<file path="src/rtl/stream_mux_rr_pkg.sv">
// Shared types and helpers for the round-robin / fixed-priority stream multiplexer.
package stream_mux_pkg;

   typedef enum logic {
      ARB  = 1'b0,
      LOCK = 1'b1
   } state_t;

   localparam int MODE_FIXED = 0;
   localparam int MODE_RR    = 1;

   // Channel-index width: never narrower than one bit, even for N = 2.
   function automatic int sel_w(input int n);
      return (n <= 2) ? 1 : $clog2(n);
   endfunction

endpackage

</file>
<file path="src/rtl/stream_mux_rr_if.sv">
// Bundle of the N input streams and the single output stream of stream_mux_rr.
interface stream_mux_rr_if
   import stream_mux_pkg::*;
#(
   parameter int N = 4,
   parameter int W = 8
);
   localparam int SEL_W = sel_w(N);

   // Handshake: a beat moves on a channel in any cycle where valid and ready are both 1
   // at the rising edge; valid never waits for ready, and ready may depend on valid.
   logic [N*W-1:0]   in_data;
   logic [N-1:0]     in_valid;
   logic [N-1:0]     in_last;
   logic [N-1:0]     in_ready;
   logic [W-1:0]     out_data;
   logic             out_valid;
   logic             out_last;
   logic [SEL_W-1:0] out_sel;
   logic             out_ready;

   modport master (
      output in_data, in_valid, in_last, out_ready,
      input  in_ready, out_data, out_valid, out_last, out_sel
   );

   modport slave (
      input  in_data, in_valid, in_last, out_ready,
      output in_ready, out_data, out_valid, out_last, out_sel
   );

endinterface

</file>
<file path="src/rtl/stream_mux_rr_arbiter.sv">
// Combinational arbiter: lowest index first (fixed) or first request at/after rr_ptr (round-robin).
module rr_arbiter
   import stream_mux_pkg::*;
#(
   parameter  int N     = 4,
   parameter  int MODE  = MODE_RR,
   localparam int SEL_W = sel_w(N)
) (
   input  logic [N-1:0]     req,
   input  logic [SEL_W-1:0] rr_ptr,
   output logic [N-1:0]     gnt,
   output logic [SEL_W-1:0] gnt_idx,
   output logic             any
);

   int c;

   always_comb begin
      gnt     = '0;
      gnt_idx = '0;
      any     = 1'b0;
      c       = 0;
      for (int k = 0; k < N; k++) begin
         if (MODE == MODE_RR) begin
            c = int'(rr_ptr) + k;
            if (c >= N) c = c - N;
         end else begin
            c = k;
         end
         if (!any && req[c]) begin
            any     = 1'b1;
            gnt[c]  = 1'b1;
            gnt_idx = SEL_W'(c);
         end
      end
   end

endmodule

</file>
<file path="src/rtl/stream_mux_rr.sv">
// N-input stream mux: arbitrates per packet, locks the winner until its last beat, registered output.
module stream_mux_rr
   import stream_mux_pkg::*;
#(
   parameter  int N     = 4,
   parameter  int W     = 8,
   parameter  int MODE  = MODE_RR,
   localparam int SEL_W = sel_w(N)
) (
   input  logic             clk,
   input  logic             rst_n,
   stream_mux_rr_if.slave   bus,
   output state_t           dbg_state,
   output logic [SEL_W-1:0] dbg_rr_ptr
);

   state_t           state;
   logic [SEL_W-1:0] lock_ch;
   logic [SEL_W-1:0] rr_ptr;
   logic [N-1:0]     gnt;
   logic [SEL_W-1:0] gnt_idx;
   logic             any;
   logic             load;
   logic             xfer;
   logic [N-1:0]     ready;
   logic [SEL_W-1:0] src_ch;
   logic [W-1:0]     src_data;
   logic             src_last;
   logic [SEL_W-1:0] next_ptr;

   rr_arbiter #(.N(N), .MODE(MODE)) u_arb (
      .req     (bus.in_valid),
      .rr_ptr  (rr_ptr),
      .gnt     (gnt),
      .gnt_idx (gnt_idx),
      .any     (any)
   );

   assign load = !bus.out_valid || bus.out_ready;

   // While locked the arbiter result is ignored; the locked channel alone may be ready.
   always_comb begin
      ready  = '0;
      src_ch = (state == LOCK) ? lock_ch : gnt_idx;
      if (rst_n && load) begin
         if (state == LOCK) begin
            for (int i = 0; i < N; i++)
               if (i == int'(lock_ch)) ready[i] = 1'b1;
         end else if (any) begin
            ready = gnt;
         end
      end
   end

   assign bus.in_ready = ready;
   assign xfer         = |(ready & bus.in_valid);

   always_comb begin
      src_data = '0;
      src_last = 1'b0;
      for (int i = 0; i < N; i++) begin
         if (i == int'(src_ch)) begin
            src_data = bus.in_data[i*W +: W];
            src_last = bus.in_last[i];
         end
      end
   end

   always_comb begin
      if (int'(src_ch) == N - 1) next_ptr = '0;
      else                       next_ptr = src_ch + 1'b1;
   end

   always_ff @(posedge clk or negedge rst_n) begin
      if (!rst_n) begin
         state         <= ARB;
         lock_ch       <= '0;
         rr_ptr        <= '0;
         bus.out_valid <= 1'b0;
         bus.out_data  <= '0;
         bus.out_last  <= 1'b0;
         bus.out_sel   <= '0;
      end else if (load) begin
         bus.out_valid <= xfer;
         if (xfer) begin
            bus.out_data <= src_data;
            bus.out_last <= src_last;
            bus.out_sel  <= src_ch;
            case (state)
               ARB: begin
                  if (!src_last) begin
                     state   <= LOCK;
                     lock_ch <= src_ch;
                  end else begin
                     rr_ptr  <= next_ptr;
                  end
               end
               LOCK: begin
                  if (src_last) begin
                     state  <= ARB;
                     rr_ptr <= next_ptr;
                  end
               end
               default: state <= ARB;
            endcase
         end
      end
   end

   assign dbg_state  = state;
   assign dbg_rr_ptr = rr_ptr;

endmodule

</file>
<file path="src/flat_wrapper.sv">
// flat-port wrapper written by rule: the top's interface ports become plain ports
module stream_mux_rr_flat import stream_mux_pkg::*;
#(
   parameter  int N     = 4,
   parameter  int W     = 8,
   parameter  int MODE  = MODE_RR,
   localparam int SEL_W = sel_w(N)
)
  (clk, rst_n, dbg_state, dbg_rr_ptr, bus_in_data, bus_in_valid, bus_in_last, bus_out_ready, bus_in_ready, bus_out_data, bus_out_valid, bus_out_last, bus_out_sel);
  stream_mux_rr_if #(.N(N), .W(W)) bus_i ();
  input  logic clk;
  input  logic rst_n;
  output state_t dbg_state;
  output logic [SEL_W-1:0] dbg_rr_ptr;
  input wire logic [$bits(bus_i.in_data)-1:0] bus_in_data;
  input wire logic [$bits(bus_i.in_valid)-1:0] bus_in_valid;
  input wire logic [$bits(bus_i.in_last)-1:0] bus_in_last;
  input wire logic [$bits(bus_i.out_ready)-1:0] bus_out_ready;
  output wire logic [$bits(bus_i.in_ready)-1:0] bus_in_ready;
  output wire logic [$bits(bus_i.out_data)-1:0] bus_out_data;
  output wire logic [$bits(bus_i.out_valid)-1:0] bus_out_valid;
  output wire logic [$bits(bus_i.out_last)-1:0] bus_out_last;
  output wire logic [$bits(bus_i.out_sel)-1:0] bus_out_sel;
  assign bus_i.in_data = bus_in_data;
  assign bus_i.in_valid = bus_in_valid;
  assign bus_i.in_last = bus_in_last;
  assign bus_i.out_ready = bus_out_ready;
  assign bus_in_ready = bus_i.in_ready;
  assign bus_out_data = bus_i.out_data;
  assign bus_out_valid = bus_i.out_valid;
  assign bus_out_last = bus_i.out_last;
  assign bus_out_sel = bus_i.out_sel;
  stream_mux_rr #(.N(N), .W(W), .MODE(MODE)) u_core (.clk(clk), .rst_n(rst_n), .bus(bus_i), .dbg_state(dbg_state), .dbg_rr_ptr(dbg_rr_ptr));
endmodule
</file>
<file path="config.mk">
export PLATFORM = asap7
export DESIGN_NAME = stream_mux_rr_flat
export DESIGN_NICKNAME = d
export VERILOG_FILES = /design/src/rtl/stream_mux_rr_pkg.sv /design/src/rtl/stream_mux_rr_if.sv /design/src/rtl/stream_mux_rr_arbiter.sv /design/src/rtl/stream_mux_rr.sv /design/src/flat_wrapper.sv
export SDC_FILE = /design/constraint.sdc
export NUM_CORES = 1
export LEC_CHECK = 0
export BUFFER_PORTS_ARGS = -buffer_cell BUFx2_ASAP7_75t_R
export CORE_ASPECT_RATIO = 1.5
export CORE_UTILIZATION = 47
export CORNER = TC
export CTS_BUF_LIST = BUFx4_ASAP7_75t_R
export DETAILED_ROUTE_END_ITERATION = 8
export PLACE_DENSITY_LB_ADDON = 0.08
export SYNTH_ARGS = -nofsm -noshare
export SYNTH_HDL_FRONTEND = slang
export SYNTH_SLANG_ARGS = --single-unit
export TNS_END_PERCENT = 100
</file>
<file path="constraint.sdc">
# times in ps, capacitances in fF
create_clock -name clk -period 340 [get_ports clk]
set_clock_uncertainty 10 [all_clocks]
set_input_delay 17 -clock clk [delete_from_list [all_inputs] [get_ports clk]]
set_output_delay 17 -clock clk [all_outputs]
set_load 10 [all_outputs]
</file>
Word level (Yosys, flattened, before mapping)
Index checks and enable logic that the tools add are counted.
{"block": "word_totals", "reg_bits": 17, "latch_bits": 0, "ram_bits": 0, "mem_bits_ro": 0, "inputBits": 43, "output_inout_bits": 19, "wordCells": 114, "n_memories": 0}
{"block": "op_classes", "add_sub_neg": 8, "mul": 0, "div": 0, "magnitude_cmp": 12, "n_eq_ne": 7, "shifts": 0, "mux": 55, "bitwise": 6, "reduce_logical": 19}
{"cell": "$ge 32x1->1 const B", "n": 4}
{"cell": "$lt 32x4->1 const B", "n": 4}
{"cell": "$mux 32", "n": 4}
{"cell": "$mux 8", "n": 4}
{"cell": "$mux 4", "n": 7}
{"cell": "$mux 1", "n": 25}
{"cell": "$mux 2", "n": 7}
{"cell": "$or 4x4->4", "n": 3}
{"cell": "$sub 3x3->4 const B", "n": 3}
{"cell": "$ge 3x3->1 const B", "n": 3}
{"cell": "$bmux 1 s2", "n": 4}
{"cell": "$demux 1 s2", "n": 4}
{"cell": "$eq 2x2->1 const A", "n": 4}
{"cell": "$logic_and 1x1->1", "n": 8}
{"cell": "$add 2x2->3 const B", "n": 2}
{"cell": "$and 4x4->4", "n": 1}
{"cell": "$eq 1x2->1 const A", "n": 2}
{"cell": "$logic_not 1->1", "n": 4}
{"cell": "$logic_not 2->1", "n": 2}
{"cell": "$reduce_and 4->1", "n": 1}
{"cell": "$reduce_or 4->1", "n": 1}
{"cell": "$sub 2x3->4 const B", "n": 1}
{"cell": "$add 2x1->3 const B", "n": 1}
{"cell": "$ge 2x3->1 const B", "n": 1}
{"cell": "other kinds (6)", "n": 7}

Depth between registers and ports, before layout
Gate-level depths: netlist of run 1.
{"block": "logic_depth", "word_depth": 23, "depth_mapped": 10, "mapped_depth_nobuf": 7}

Hierarchy
From an unflattened synthesis of run 1, not the netlist that was laid out.
{"block": "unflattened", "cells_unflattened": 173, "hier_area_um2": 21.389}
{"mod": "stream_mux_rr", "instances": 1, "cells_per_inst": 144, "area_per_inst_um2": 18.152, "seq_area_each_um2": 6.444}
{"mod": "rr_arbiter", "instances": 1, "cells_per_inst": 29, "area_per_inst_um2": 3.237, "seq_area_each_um2": 0.000}

Worst setup path before layout of run 1
OpenSTA, ideal clock, no wires.
{"block": "synth_path", "path_kind": "reg-to-reg", "from": "register u_core.state (netlist: u_core.dbg_state)", "to": "register u_core.lock_ch[0]", "setup_time_ps": 18.9, "arrival_ps": 329.0, "t_required_ps": 311.1, "path_slack_ps": -17.9, "stages_incl_launch_ff": 9, "path_buffers": 1, "synth_period_minus_slack_ps": 357.9, "path_cell_list": "DFFASRHQNx1 > INVx2 > AO33x2 > AO31x2 > AO32x1 > AO221x1 > BUFx6f > NAND3x1 > AO21x2"}
{"block": "synth_between", "elab_chain_cells": 8, "word_cells_on_any_way": 16, "classes_between": "3 x eq/ne; 7 x mux; 3 x bitwise; 3 x reduce/logical"}
{"item": "from (decl)", "line_no": "stream_mux_rr.sv:17", "text": "state_t state;"}
{"item": "from (signal assigned)", "line_no": "stream_mux_rr.sv:76", "text": "state <= ARB;"}
{"item": "from (signal assigned)", "line_no": "stream_mux_rr.sv:92", "text": "state <= LOCK;"}
{"item": "from (signal assigned)", "line_no": "stream_mux_rr.sv:100", "text": "state <= ARB;"}
{"item": "$mux 2", "line_no": "stream_mux_rr.sv:44", "text": "src_ch = (state == LOCK) ? lock_ch : gnt_idx;"}
{"item": "$logic_not 2->1", "line_no": "stream_mux_rr.sv:62", "text": "if (i == int'(src_ch)) begin"}
{"item": "$mux 1 (4 in a row)", "line_no": "stream_mux_rr.sv:62"}
{"item": "$not 1->1 (no line)"}
{"item": "$reduce_and 4->1 (no line)"}
{"item": "to (signal assigned)", "line_no": "stream_mux_rr.sv:93", "text": "lock_ch <= src_ch;"}
{"item": "to (decl)", "line_no": "stream_mux_rr.sv:18", "text": "logic [SEL_W-1:0] lock_ch;"}
Parallel ways exist; a longest one is shown, timed or not.
A chain may end at the register's enable or synchronous reset.

Worst setup path after layout of run 1
{"block": "layout_path", "from": "register u_core.state (netlist: u_core.dbg_state)", "to": "register u_core.bus.out_data[1] (netlist name)"}
{"block": "layout_between", "elab_chain_cells": 6, "word_cells_on_any_way": 14, "classes_between": "3 x eq/ne; 7 x mux; 1 x bitwise; 3 x reduce/logical"}
{"item": "$mux 2", "line_no": "stream_mux_rr.sv:44"}
{"item": "$logic_not 2->1", "line_no": "stream_mux_rr.sv:62"}
{"item": "$mux 8 (4 in a row)", "line_no": "stream_mux_rr.sv:62"}
Parallel ways exist; a longest one is shown, timed or not.

==> results of run 1 <==
how the worst max path moves through the flow:
stage                                   to             start  cells after the start
finish              u_core.bus.out_data[1]  u_core.dbg_state                      8
global route        u_core.bus.out_data[1]  u_core.dbg_state                      8
CTS                 u_core.bus.out_data[3]  u_core.dbg_state                      9
detailed placement       u_core.lock_ch[0]  u_core.dbg_state                      7
global placement         u_core.lock_ch[0]  u_core.dbg_state                      7
floorplan              u_core.bus.out_last  u_core.dbg_state                      8
sequential cells by signal, indices dropped and copies added, names as in the netlist:
name / flops
u_core.bus.out_data: 8
u_core.dbg_rr_ptr: 2
u_core.bus.out_valid: 1
u_core.bus.out_sel: 2
u_core.dbg_state: 1
u_core.bus.out_last: 1
u_core.lock_ch: 2
power by group:
group          internal [mW]  switching, mW  leakage [nW]  total, mW
clock                 0.0168         0.0196         0.409     0.0364
sequential             0.102         0.0187          3.02      0.121
combinational          0.234          0.303          21.0      0.537
cells by family after synthesis:
family          count (synthesis)  share of synthesized area (%)
other cells                     1                          0.205
simple gates                   40                           17.4
buf+inv                        41                           12.6
flops                          17                           30.2
compound gates                 69                           39.6
Yosys cell counts (all sizes together):
| cell type | count |
|---|---|
| INV | 28 |
| DFFASRHQN | 17 |
| AO21 | 14 |
| AO221 | 14 |
| BUF | 13 |
| AND2 | 11 |
| OA21 | 10 |
| AOI21 | 7 |
| NAND2 | 7 |
| AND3 | 6 |
| OAI21 | 6 |
| OR4 | 6 |
| AND4 | 4 |
| AO22 | 4 |
| AO32 | 4 |
| NOR2 | 4 |
| OA211 | 3 |
| AO222 | 2 |
| AOI221 | 2 |
| AO31 | 1 |
| AO33 | 1 |
| NAND3 | 1 |
| OAI22 | 1 |
| OR3 | 1 |
| TIEHI | 1 |
critical path, cell delays in order, from the launching register on:
cell	delay, ps
DFFASRHQNx1	81
AND2x2	37
AO33x2	39
AO31x2	22
AO32x1	36
AOI221x1	31
BUFx6f	29
AO221x1	21
OA21x2	21
area by class of cell:
cell class,count,share of cell area [%]
Tie cell,17,2.33
Inverter,28,4.20
Clock buffer,3,0.958
Multi-Input combinational cell,109,38.7
Clock inverter,1,0.183
Timing Repair Buffer,110,28.0
Tap cell,60,5.48
Sequential cell,17,20.2
metrics by stage:
stage                     setup TNS, ps  worst slack [ps]  area [um2]  hold WS [ps]  total power, mW
after detailed placement          -29.0             -6.74        29.0          21.9            0.610
after floorplan                   -40.7             -9.92        22.1         -14.2            0.498
after global routing               -108             -11.5        31.9         0.601            0.713
after global placement            -1.07            -0.700        29.0          22.2            0.608
final                             -27.0             -5.37        31.9        -0.470            0.694
after CTS                         -4.36             -1.56        31.5         0.327            0.677
routing by layer:
| metal | vias up | share of wire (%) | GRT usage, % | wire (um) |
|---|---|---|---|---|
| M3 | 153 | 53 | 21.9 | 320 |
| M7 | - | 0 | 0 | 0 |
| M2 | 1212 | 34 | 18.0 | 205 |
| M4 | 28 | 9.0 | 2.47 | 55 |
| M1 | 832 | - | - | - |
| M5 | 0 | 4.4 | 3.01 | 27 |
| M6 | 0 | 0 | 0 | 0 |
repair_timing:
| item | CTS | global route |
|---|---|---|
| setup buffers | 5 | 2 |
| endpoints found under the setup margin | 10 | 19 |
| hold endpoints to repair | 26 | 0 |
| hold buffers | 19 | 0 |
| gates cloned | 1 | 0 |
| pin swaps | 4 | 5 |
| resized for setup | 6 | 5 |
==> key figures, run 1 <==
Synth
  – Cell Area, Synth: 21.4 um2
  – Register area share after synthesis: 30.2%
  – Synth cell types: 31
  – Syn Area/Cell: 0.127 um2
  – Synth Instances: 168
  – Top cells by area, synth: DFFASRHQNx1 (30%), AO221x1 (9.5%), INVx1 (4.9%), OA21x2 (4.8%), AND2x2 (4.5%)
  – Area leader, netlist: DFFASRHQNx1
  – Number of synthesis warnings: 1
  – Top cell type's share of synthesized area: 30.2%
  – Flops & latches, synth: 17

Flow run
  – Number of max-cap violations: 0

Clock tree
  – Worst-path clk slew: 22 ps
  – Root Buffer: BUFx4
  – H-tree depth: 1
  – CTS Buffer Depth: 2
  – Clock buffer count from CTS: 3
  – Sink Count: 17
  – Worst skew pair latency: 51 ps
  – CTS tree: done

Status
  – Status: finished with violations
  – Failing checks: negative hold slack, negative setup slack

Timing
  – Fmax: 2900 MHz
  – Final worst slack: -5.37 ps
  – Max-slew headroom: 81.9%
  – RSZ-0062 raised after global routing: true
  – Period utilisation layout: 102%
  – Endpoints failing setup: 10
  – Worst-Margin Slew: 57.9 ps
  – Final Hold Slack: -0.470 ps
  – Hold violation count in the final report: 1
  – Max-slew violations: 0
  – Min cycle time layout: 345 ps

Die
  – Die Y: 10.3 um
  – Full die area: 77.0 um2
  – Row cnt: 30
  – Initial Utilization: 48.4%
  – Io pins: 62
  – Die X: 7.51 um
  – Area of the core: 44.2 um2

Layout
  – Leading cell type in the layout, fill and taps excluded: BUFx2
  – Synth-to-Final Area Change: 49.5%
  – Final Instance Count excl. Fillers: 345
  – Final #Nets: 329
  – Reg area: 6.44 um2
  – Fillcell total: 240
  – Diode count: 0
  – Final Util: 72.3%
  – Most frequent cells in the layout: BUFx2 (78), INVx1 (24), BUFx3 (22)
  – Area occupied by multi-input gates: 12.3 um2
  – Fraction of layout instances using a drive strength above 1: 53.3%

Placement
  – Post-DP HPWL: 454 um
  – GP Congestion: 0.522
  – Port-buffer cells: 61
  – Dpl cells: 314

Worst setup path
  – Crit path DAT: 370 ps
  – R2r setup slk: -5 ps
  – Setup crit end kind: flip-flop
  – CP Launch Type: flip-flop
  – Max FO, Critical Path: 8
  – Worst-case reg-to-reg path depth: 8
  – CP required: 365 ps
  – Worst r2r dst: u_core.bus.out_data[1]
  – FF-to-FF Start: u_core.dbg_state
  – Setup Crit Path Kind: reg -> reg

Detailed routing
  – Via count: 2225
  – Final WL: 609 um
  – Residual DRC: 0
  – Drt pass-1 iters: 3
  – 1st-iter DRT viols: 54
  – DRT antenna net count: 0
  – WL per Instance: 1.77 um
  – Vias per inst: 6.45

Pwr
  – PwrDens: 21700 nW/um2
  – Pleak: 24.5 nW
  – Peak supply drop: 10.0 mV

GRT
  – Gr ovfl total: 0
  – Vias in the first global route: 2083
  – Tot GR Track Use: 9.46%
  – Global-route wire length before repair: 931 um
  – Largest net degree at the start of global routing: 18

Min path
  – End of the worst hold path: u_core.bus.out_data[4]
  – Hold WC Path Type: in -> reg
  – Hold Path Cell Cnt: 3
  – Hold path start: bus_in_data[4]
No activity file was read; power rests on OpenSTA's default activity.
==> inputs of run 2 (changes only) <==
- CORE_UTILIZATION: 47 -> 40
==> run 2 against run 1 <==
Against the previous run:
- the flow finishes with violations (negative setup slack)
- critical path depth increased by 2
- sequential share of layout area increased by 0.092 points
- clock-buffer cell count increased by 1
- non-clock buffer count decreased by 1
- core utilization decreased by 10 points
- worst setup slack improved by 4.7 ps
- worst hold slack improved by 1.8 ps
- total power decreased by 1.3%
- first-iteration DRC count increased by 28%
- global-route usage decreased by 1.0 points
- die area increased by 13%
- flip-flop and latch count unchanged
- critical path type unchanged
==> key figures, run 2 (synthesized netlist as in run 1, its figures left out) <==
Clock tree
  – Root Buffer: BUFx4
  – Worst skew pair latency: 51 ps (about the same)
  – Sink Count: 17 (unchanged)
  – H-tree depth: 1 (unchanged)
  – CTS tree: done
  – CTS Buffer Depth: 2 (unchanged)
  – Worst-path clk slew: 21 ps (about the same)
  – Clock buffer count from CTS: 3 (unchanged)

Pwr
  – Cell Int Power: 0.352 mW (-0.13%)
  – Switching Power: 0.332 mW (-2.6%)
  – Peak supply drop: 3.30 mV (-67%)
  – Combinational share of power: 76.6% (-0.8 points)
  – Switching part of the total: 48.6% (-0.62 points)
  – PwrDens: 21500 nW/um2 (-0.88%)
  – Clk network pwr share: 5.8% (+0.6 points)
  – Flop pwr share: 17.5% (about the same)
  – Pleak: 24.0 nW (-1.7%)
  – Power consumption: 0.684 mW (-1.3%)

Detailed routing
  – Final WL: 589 um (-3.3%)
  – M2 Wirelength: 195 um (-4.9%)
  – 1st-iter DRT viols: 69 (+28%)
  – Max Used Layer: M5
  – DRT antenna net count: 0 (unchanged)
  – M4 wire length: 61 um (+11%)
  – Drt pass-1 iters: 4 (+1)
  – Via count: 2123 (-4.6%)
  – Residual DRC: 0 (unchanged)
  – Vias per inst: 6.10 (-5.4%)
  – WL per Instance: 1.69 um (-4.1%)
  – M3 WL: 307 um (-4.1%)

Min path
  – Hold WC Path Type: in -> reg
  – Hold path start: bus_in_data[16]
  – End of the worst hold path: u_core.bus.out_data[0]
  – Hold Path Cell Cnt: 3 (unchanged)

Timing
  – Final Hold Slack: 1.38 ps (+1.85 ps)
  – Worst-Margin Slew: 56.6 ps (-1.36 ps)
  – Hold violation count in the final report: 0 (-1)
  – Endpoints failing setup: 3 (-7)
  – RSZ-0062 raised after global routing: true
  – Max-slew violations: 0 (unchanged)
  – Fmax: 2930 MHz (+1.4%)
  – Final worst slack: -0.717 ps (+4.65 ps)
  – Period utilisation layout: 100% (-1.4 points)
  – Setup TNS: -1.48 ps (+25.5 ps)
  – Max-slew headroom: 82.3% (+0.42 points)
  – Min cycle time layout: 341 ps (-4.65 ps)

GRT
  – Gr ovfl total: 0 (unchanged)
  – Largest net degree at the start of global routing: 18 (unchanged)
  – Tot GR Track Use: 8.44% (-1.0 points)
  – Vias in the first global route: 2072 (-0.53%)
  – Global-route wire length before repair: 925 um (-0.64%)

Die
  – Area of the core: 51.3 um2 (+16%)
  – Die X: 7.97 um (+6.2%)
  – Initial Utilization: 41.6% (-6.7 points)
  – Full die area: 87.3 um2 (+13%)
  – Die Y: 11.0 um (+6.8%)
  – Row cnt: 32 (+6.7%)
  – Io pins: 62 (unchanged)

Status
  – Failing checks: negative setup slack
  – Status: finished with violations

Worst setup path
  – Worst-case reg-to-reg path depth: 10 (+2)
  – Setup Crit Path Kind: reg -> reg
  – R2r setup slk: -0.7 ps (+5 ps)
  – FF-to-FF Start: u_core.dbg_state
  – CP Launch Type: flip-flop
  – Worst r2r dst: u_core.bus.out_data[3]
  – Top delay family on crit path: compound AO/OA/AOI/OAI gates
  – CP max-delay cell: DFFASRHQNx1
  – Crit path DAT: 368 ps (-3 ps)
  – Max FO, Critical Path: 14 (+6)
  – Slowest Stage Delay on Critical Path: 75 ps (-6 ps)
  – Most used cell, CP: BUFx6f
  – Setup crit end kind: flip-flop
  – CP Buf/Inv Count: 4 (+3)
  – CP Launch Point: u_core.dbg_state
  – CP required: 367 ps (+2 ps)
  – CP cell instances: BUFx3 -> INVx3 -> AO33x2 -> AO31x2 -> AO32x1 -> AOI221x1 -> BUFx6f -> BUFx6f -> NAND2x1 -> OA21x2

Placement
  – Dpl cells: 322 (+2.5%)
  – Port-buffer cells: 61 (unchanged)
  – GP Congestion: 0.530 (+1.6%)
  – Post-DP HPWL: 472 um (+3.9%)

Layout
  – Diode count: 0 (unchanged)
  – Biggest register: u_core.bus.out_data
  – Fillcell total: 305 (+27%)
  – Most frequent cells in the layout: BUFx2 (77), BUFx3 (25), INVx1 (24)
  – Fraction of layout instances using a drive strength above 1: 52.5% (-0.87 points)
  – Final #Nets: 328 (-0.30%)
  – Flip-flop count of the largest register after layout: 8 (unchanged)
  – Final Instance Count excl. Fillers: 348 (+0.87%)
  – Synth-to-Final Area Change: 48.8%
  – Leading cell type in the layout, fill and taps excluded: BUFx2

Flow run
  – Number of max-cap violations: 0 (unchanged)
run 2: cell types whose count changed in the layout (fill, tap and decap cells not counted):
cell     previous run  this run
BUFx3              22        25
BUFx2              78        77
BUFx4f              4         1
AO21x1             10        11
NAND3x1             0         1
INVx2               2         1
BUFx4               3         4
AO21x2              4         3
NAND3x2             1         0
run 2: metal layers:
| metal | global-route usage, % | up-vias |
|---|---|---|
| M5 | 2.93 | 0 |
| M2 | 16.7 | 1131 |
| M3 | 18.4 | 134 |
| M7 | 0 | - |
| M1 | - | 831 |
| M4 | 2.79 | 27 |
| M6 | 0 | 0 |
run 2: how the worst max path moves through the flow:
stage / endpoint / cells after the start
after CTS: u_core.bus.out_data[3] / 10
after detailed placement: u_core.lock_ch[0] / 7
after global placement: u_core.lock_ch[0] / 7
final: u_core.bus.out_data[3] / 10
after global routing: u_core.bus.out_data[3] / 10
after floorplan: u_core.bus.out_last / 8
run 2: tightest hold or removal path, stage by stage:
cell and delay, ps:
BUFx2 15, AO221x1 25, AO22x1 20
run 2: repair_timing:
action                                  CTS  global route
gates resized for setup                   3             4
setup buffers                             1             1
pin swaps                                 1             1
gates cloned                              0             0
hold buffers                             20             0
hold endpoints to repair                 26             0
endpoints found under the setup margin    9             9
run 2: power groups by stage:
stage	Combinational (mW)	Clock, mW	Sequential (mW)
5_1_grt	0.544	0.0424	0.121
3_5_place_dp	0.499	0	0.122
2_1_floorplan	0.377	0	0.121
3_3_place_gp	0.499	0	0.122
4_1_cts	0.519	0.0406	0.120
6_report	0.525	0.0400	0.120
run 2: area by class of cell:
type	instances	area [um2]	share of cell area [%]
inverter	28	1.34	4.22
sequential	17	6.44	20.3
timing repair buffer	109	8.79	27.6
tap	64	1.87	5.87
clock buffer	4	0.408	1.28
tie	17	0.744	2.34
multi-input combinational	109	12.2	38.4
run 2: through the flow:
stage               util [%]  area [um2]  setup slack [ps]
floorplan                  -        22.1             -9.92
detailed placement      57.7        29.6             -8.11
CTS                     61.6        31.6            -0.203
global placement        57.7        29.6             -1.89
global route            62.0        31.8             -11.0
finish                  62.0        31.8            -0.717
==> inputs of run 3 (changes only) <==
- PLACE_DENSITY: default -> 0.7
- PLACE_DENSITY_LB_ADDON: 0.08 -> default
==> run 3 against run 2 <==
Against the previous run:
- the run now ends clean
- combinational power fell by 2%
- total power shrank 1.7%
- critical path depth down 4
- critical path type is now reg -> out
- largest power group unchanged
==> key figures, run 3 (synthesized netlist as in run 1, its figures left out) <==
Die
  – Die Y: 11.0 um (unchanged)
  – Initial Utilization: 41.6% (unchanged)
  – Full die area: 87.3 um2 (unchanged)
  – Die X: 7.97 um (unchanged)
  – Area of the core: 51.3 um2 (unchanged)
  – Io pins: 62 (unchanged)
  – Row cnt: 32 (unchanged)

GRT
  – Global-route wire length before repair: 905 um (-2.2%)
  – M4 Usage GRT: 1.70% (-1.1 points)
  – Grt M2 use: 14.8% (-1.9 points)
  – Gr ovfl total: 0 (unchanged)
  – Largest net degree at the start of global routing: 18 (unchanged)
  – Gr busiest metal: M3
  – Vias in the first global route: 2037 (-1.7%)
  – M3 Usage GRT: 18.7% (+0.28 points)
  – Tot GR Track Use: 8.36% (-0.074 points)

Detailed routing
  – WL per Instance: 1.69 um (-0.38%)
  – M2 Wirelength: 178 um (-8.7%)
  – M3 WL: 301 um (-2.0%)
  – Residual DRC: 0 (unchanged)
  – Via count: 2126 (+0.14%)
  – Drt pass-1 iters: 3 (-1)
  – M4 wire length: 49 um (-20%)
  – Final WL: 580 um (-1.5%)
  – DRT antenna net count: 0 (unchanged)
  – Vias per inst: 6.18 (+1.3%)
  – 1st-iter DRT viols: 48 (-30%)

Timing
  – Final Hold Slack: 4.91 ps (+3.53 ps)
  – RSZ-0062 raised after global routing: true
  – Endpoints failing setup: 0 (-3)
  – Setup TNS: 0 ps (+1.48 ps)
  – Min cycle time layout: 333 ps (-7.79 ps)
  – Max-slew violations: 0 (unchanged)
  – Hold violation count in the final report: 0 (unchanged)
  – Worst-Margin Slew: 54.2 ps (-2.31 ps)
  – Max-slew headroom: 83.0% (+0.72 points)
  – Fmax: 3000 MHz (+2.3%)
  – Period utilisation layout: 97.9% (-2.3 points)

Placement
  – Port-buffer cells: 61 (unchanged)
  – Placed cell areas: 28.8 um2 (-2.8%)
  – Post-DP HPWL: 459 um (-2.8%)
  – GP Congestion: 0.517 (-2.4%)

Worst setup path
  – Setup Crit Path Kind: reg -> out
  – Max FO, Critical Path: 13 (-1)
  – Most used cell, CP: BUFx4f
  – Slowest Stage Delay on Critical Path: 68 ps (-7 ps)
  – CP Launch Type: flip-flop
  – Crit path DAT: 306 ps (-62 ps)
  – CP max-delay cell: DFFASRHQNx1
  – Setup crit end kind: output pin
  – CP cell instances: BUFx6f -> OA211x2 -> AO21x2 -> BUFx4f -> AND2x2 -> BUFx4f
  – CP required: 313 ps (-54 ps)

Layout
  – Final #Nets: 324 (-1.2%)
  – Diode count: 0 (unchanged)
  – Fraction of layout instances using a drive strength above 1: 52.1% (-0.32 points)
  – Leading cell type in the layout, fill and taps excluded: BUFx2
  – Design area: 31.4 um2 (-1.3%)
  – Biggest register: u_core.bus.out_data
  – Flip-flop count of the largest register after layout: 8 (unchanged)
  – Most frequent cells in the layout: BUFx2 (79), INVx1 (24), BUFx3 (19)
  – Synth-to-Final Area Change: 46.9%

Clock tree
  – CTS tree: done
  – Clock buffer count from CTS: 3 (unchanged)
  – Root Buffer: BUFx4
  – H-tree depth: 1 (unchanged)
  – CTS Buffer Depth: 2 (unchanged)
  – Sink Count: 17 (unchanged)
  – Worst-path clk slew: 21 ps (about the same)
  – Worst skew pair latency: 51 ps (about the same)

Status
  – Status: completed

Min path
  – Hold WC Path Type: in -> async

Pwr
  – Peak supply drop: 3.82 mV (+16%)
  – PwrDens: 21400 nW/um2 (-0.41%)
  – Power consumption: 0.673 mW (-1.7%)
  – Pleak: 23.2 nW (-3.4%)

Flow run
  – Number of max-cap violations: 0 (unchanged)
-- run 3: critical path, delay by kind of cell, from the launching register on --
family | cells | cell delay [ps]
compound gates | 2 | 77
simple gates | 1 | 21
flops | 1 | 68
buf+inv | 3 | 84
-- run 3: worst paths after layout --
path,from,slack [ps],to,depth (start not counted)
worst max-delay path,u_core.dbg_state,7,bus_in_ready[1],6
worst min-delay path,rst_n,5,u_core.bus.out_sel[1],4
worst max register to register,u_core.dbg_rr_ptr[0],8,u_core.lock_ch[0],9
worst min register to register,u_core.bus.out_data[0],61,u_core.bus.out_data[0],2
max in group asynchronous,rst_n,295,u_core.bus.out_data[5],4
min in group clk,bus_in_data[31],8,u_core.bus.out_data[7],5
-- run 3: timing repair --
| item | in CTS | in global routing |
|---|---|---|
| pin swaps | 0 | 2 |
| setup buffers | 0 | 5 |
| resized for setup | 2 | 10 |
| setup endpoints to repair | 1 | 15 |
| hold buffers | 21 | 0 |
| endpoints found under the hold margin | 26 | 0 |
-- run 3: area by class of cell --
class	count	area, um2
Tap cell	64	1.87
Clock buffer	4	0.408
Fill cell	298	19.9
Inverter	28	1.36
Tie cell	17	0.744
Multi-Input combinational cell	109	12.2
Timing Repair Buffer	105	8.35
Sequential cell	17	6.44
-- run 3: per-stage QoR --
step | setup WS [ps] | instances | util, %
floorplan | -9.92 | 184 | -
detailed placement | 3.36 | 314 | 56.1
finish | 7.07 | 344 | 61.2
global placement | 4.49 | 314 | 56.1
CTS | 1.53 | 339 | 59.9
global route | -0.865 | 344 | 61.2
-- run 3: per-layer routing --
metal / part of all wire, % / vias up
M5: 8.6 / 0
M2: 31 / 1126
M3: 52 / 133
M7: 0 / -
M1: - / 823
M6: 0 / 0
M4: 8.4 / 44
-- run 3: where the power goes --
group	switching (mW)	internal [mW]
sequential	0.0170	0.102
clock	0.0188	0.0212
combinational	0.293	0.221
total	0.328	0.345
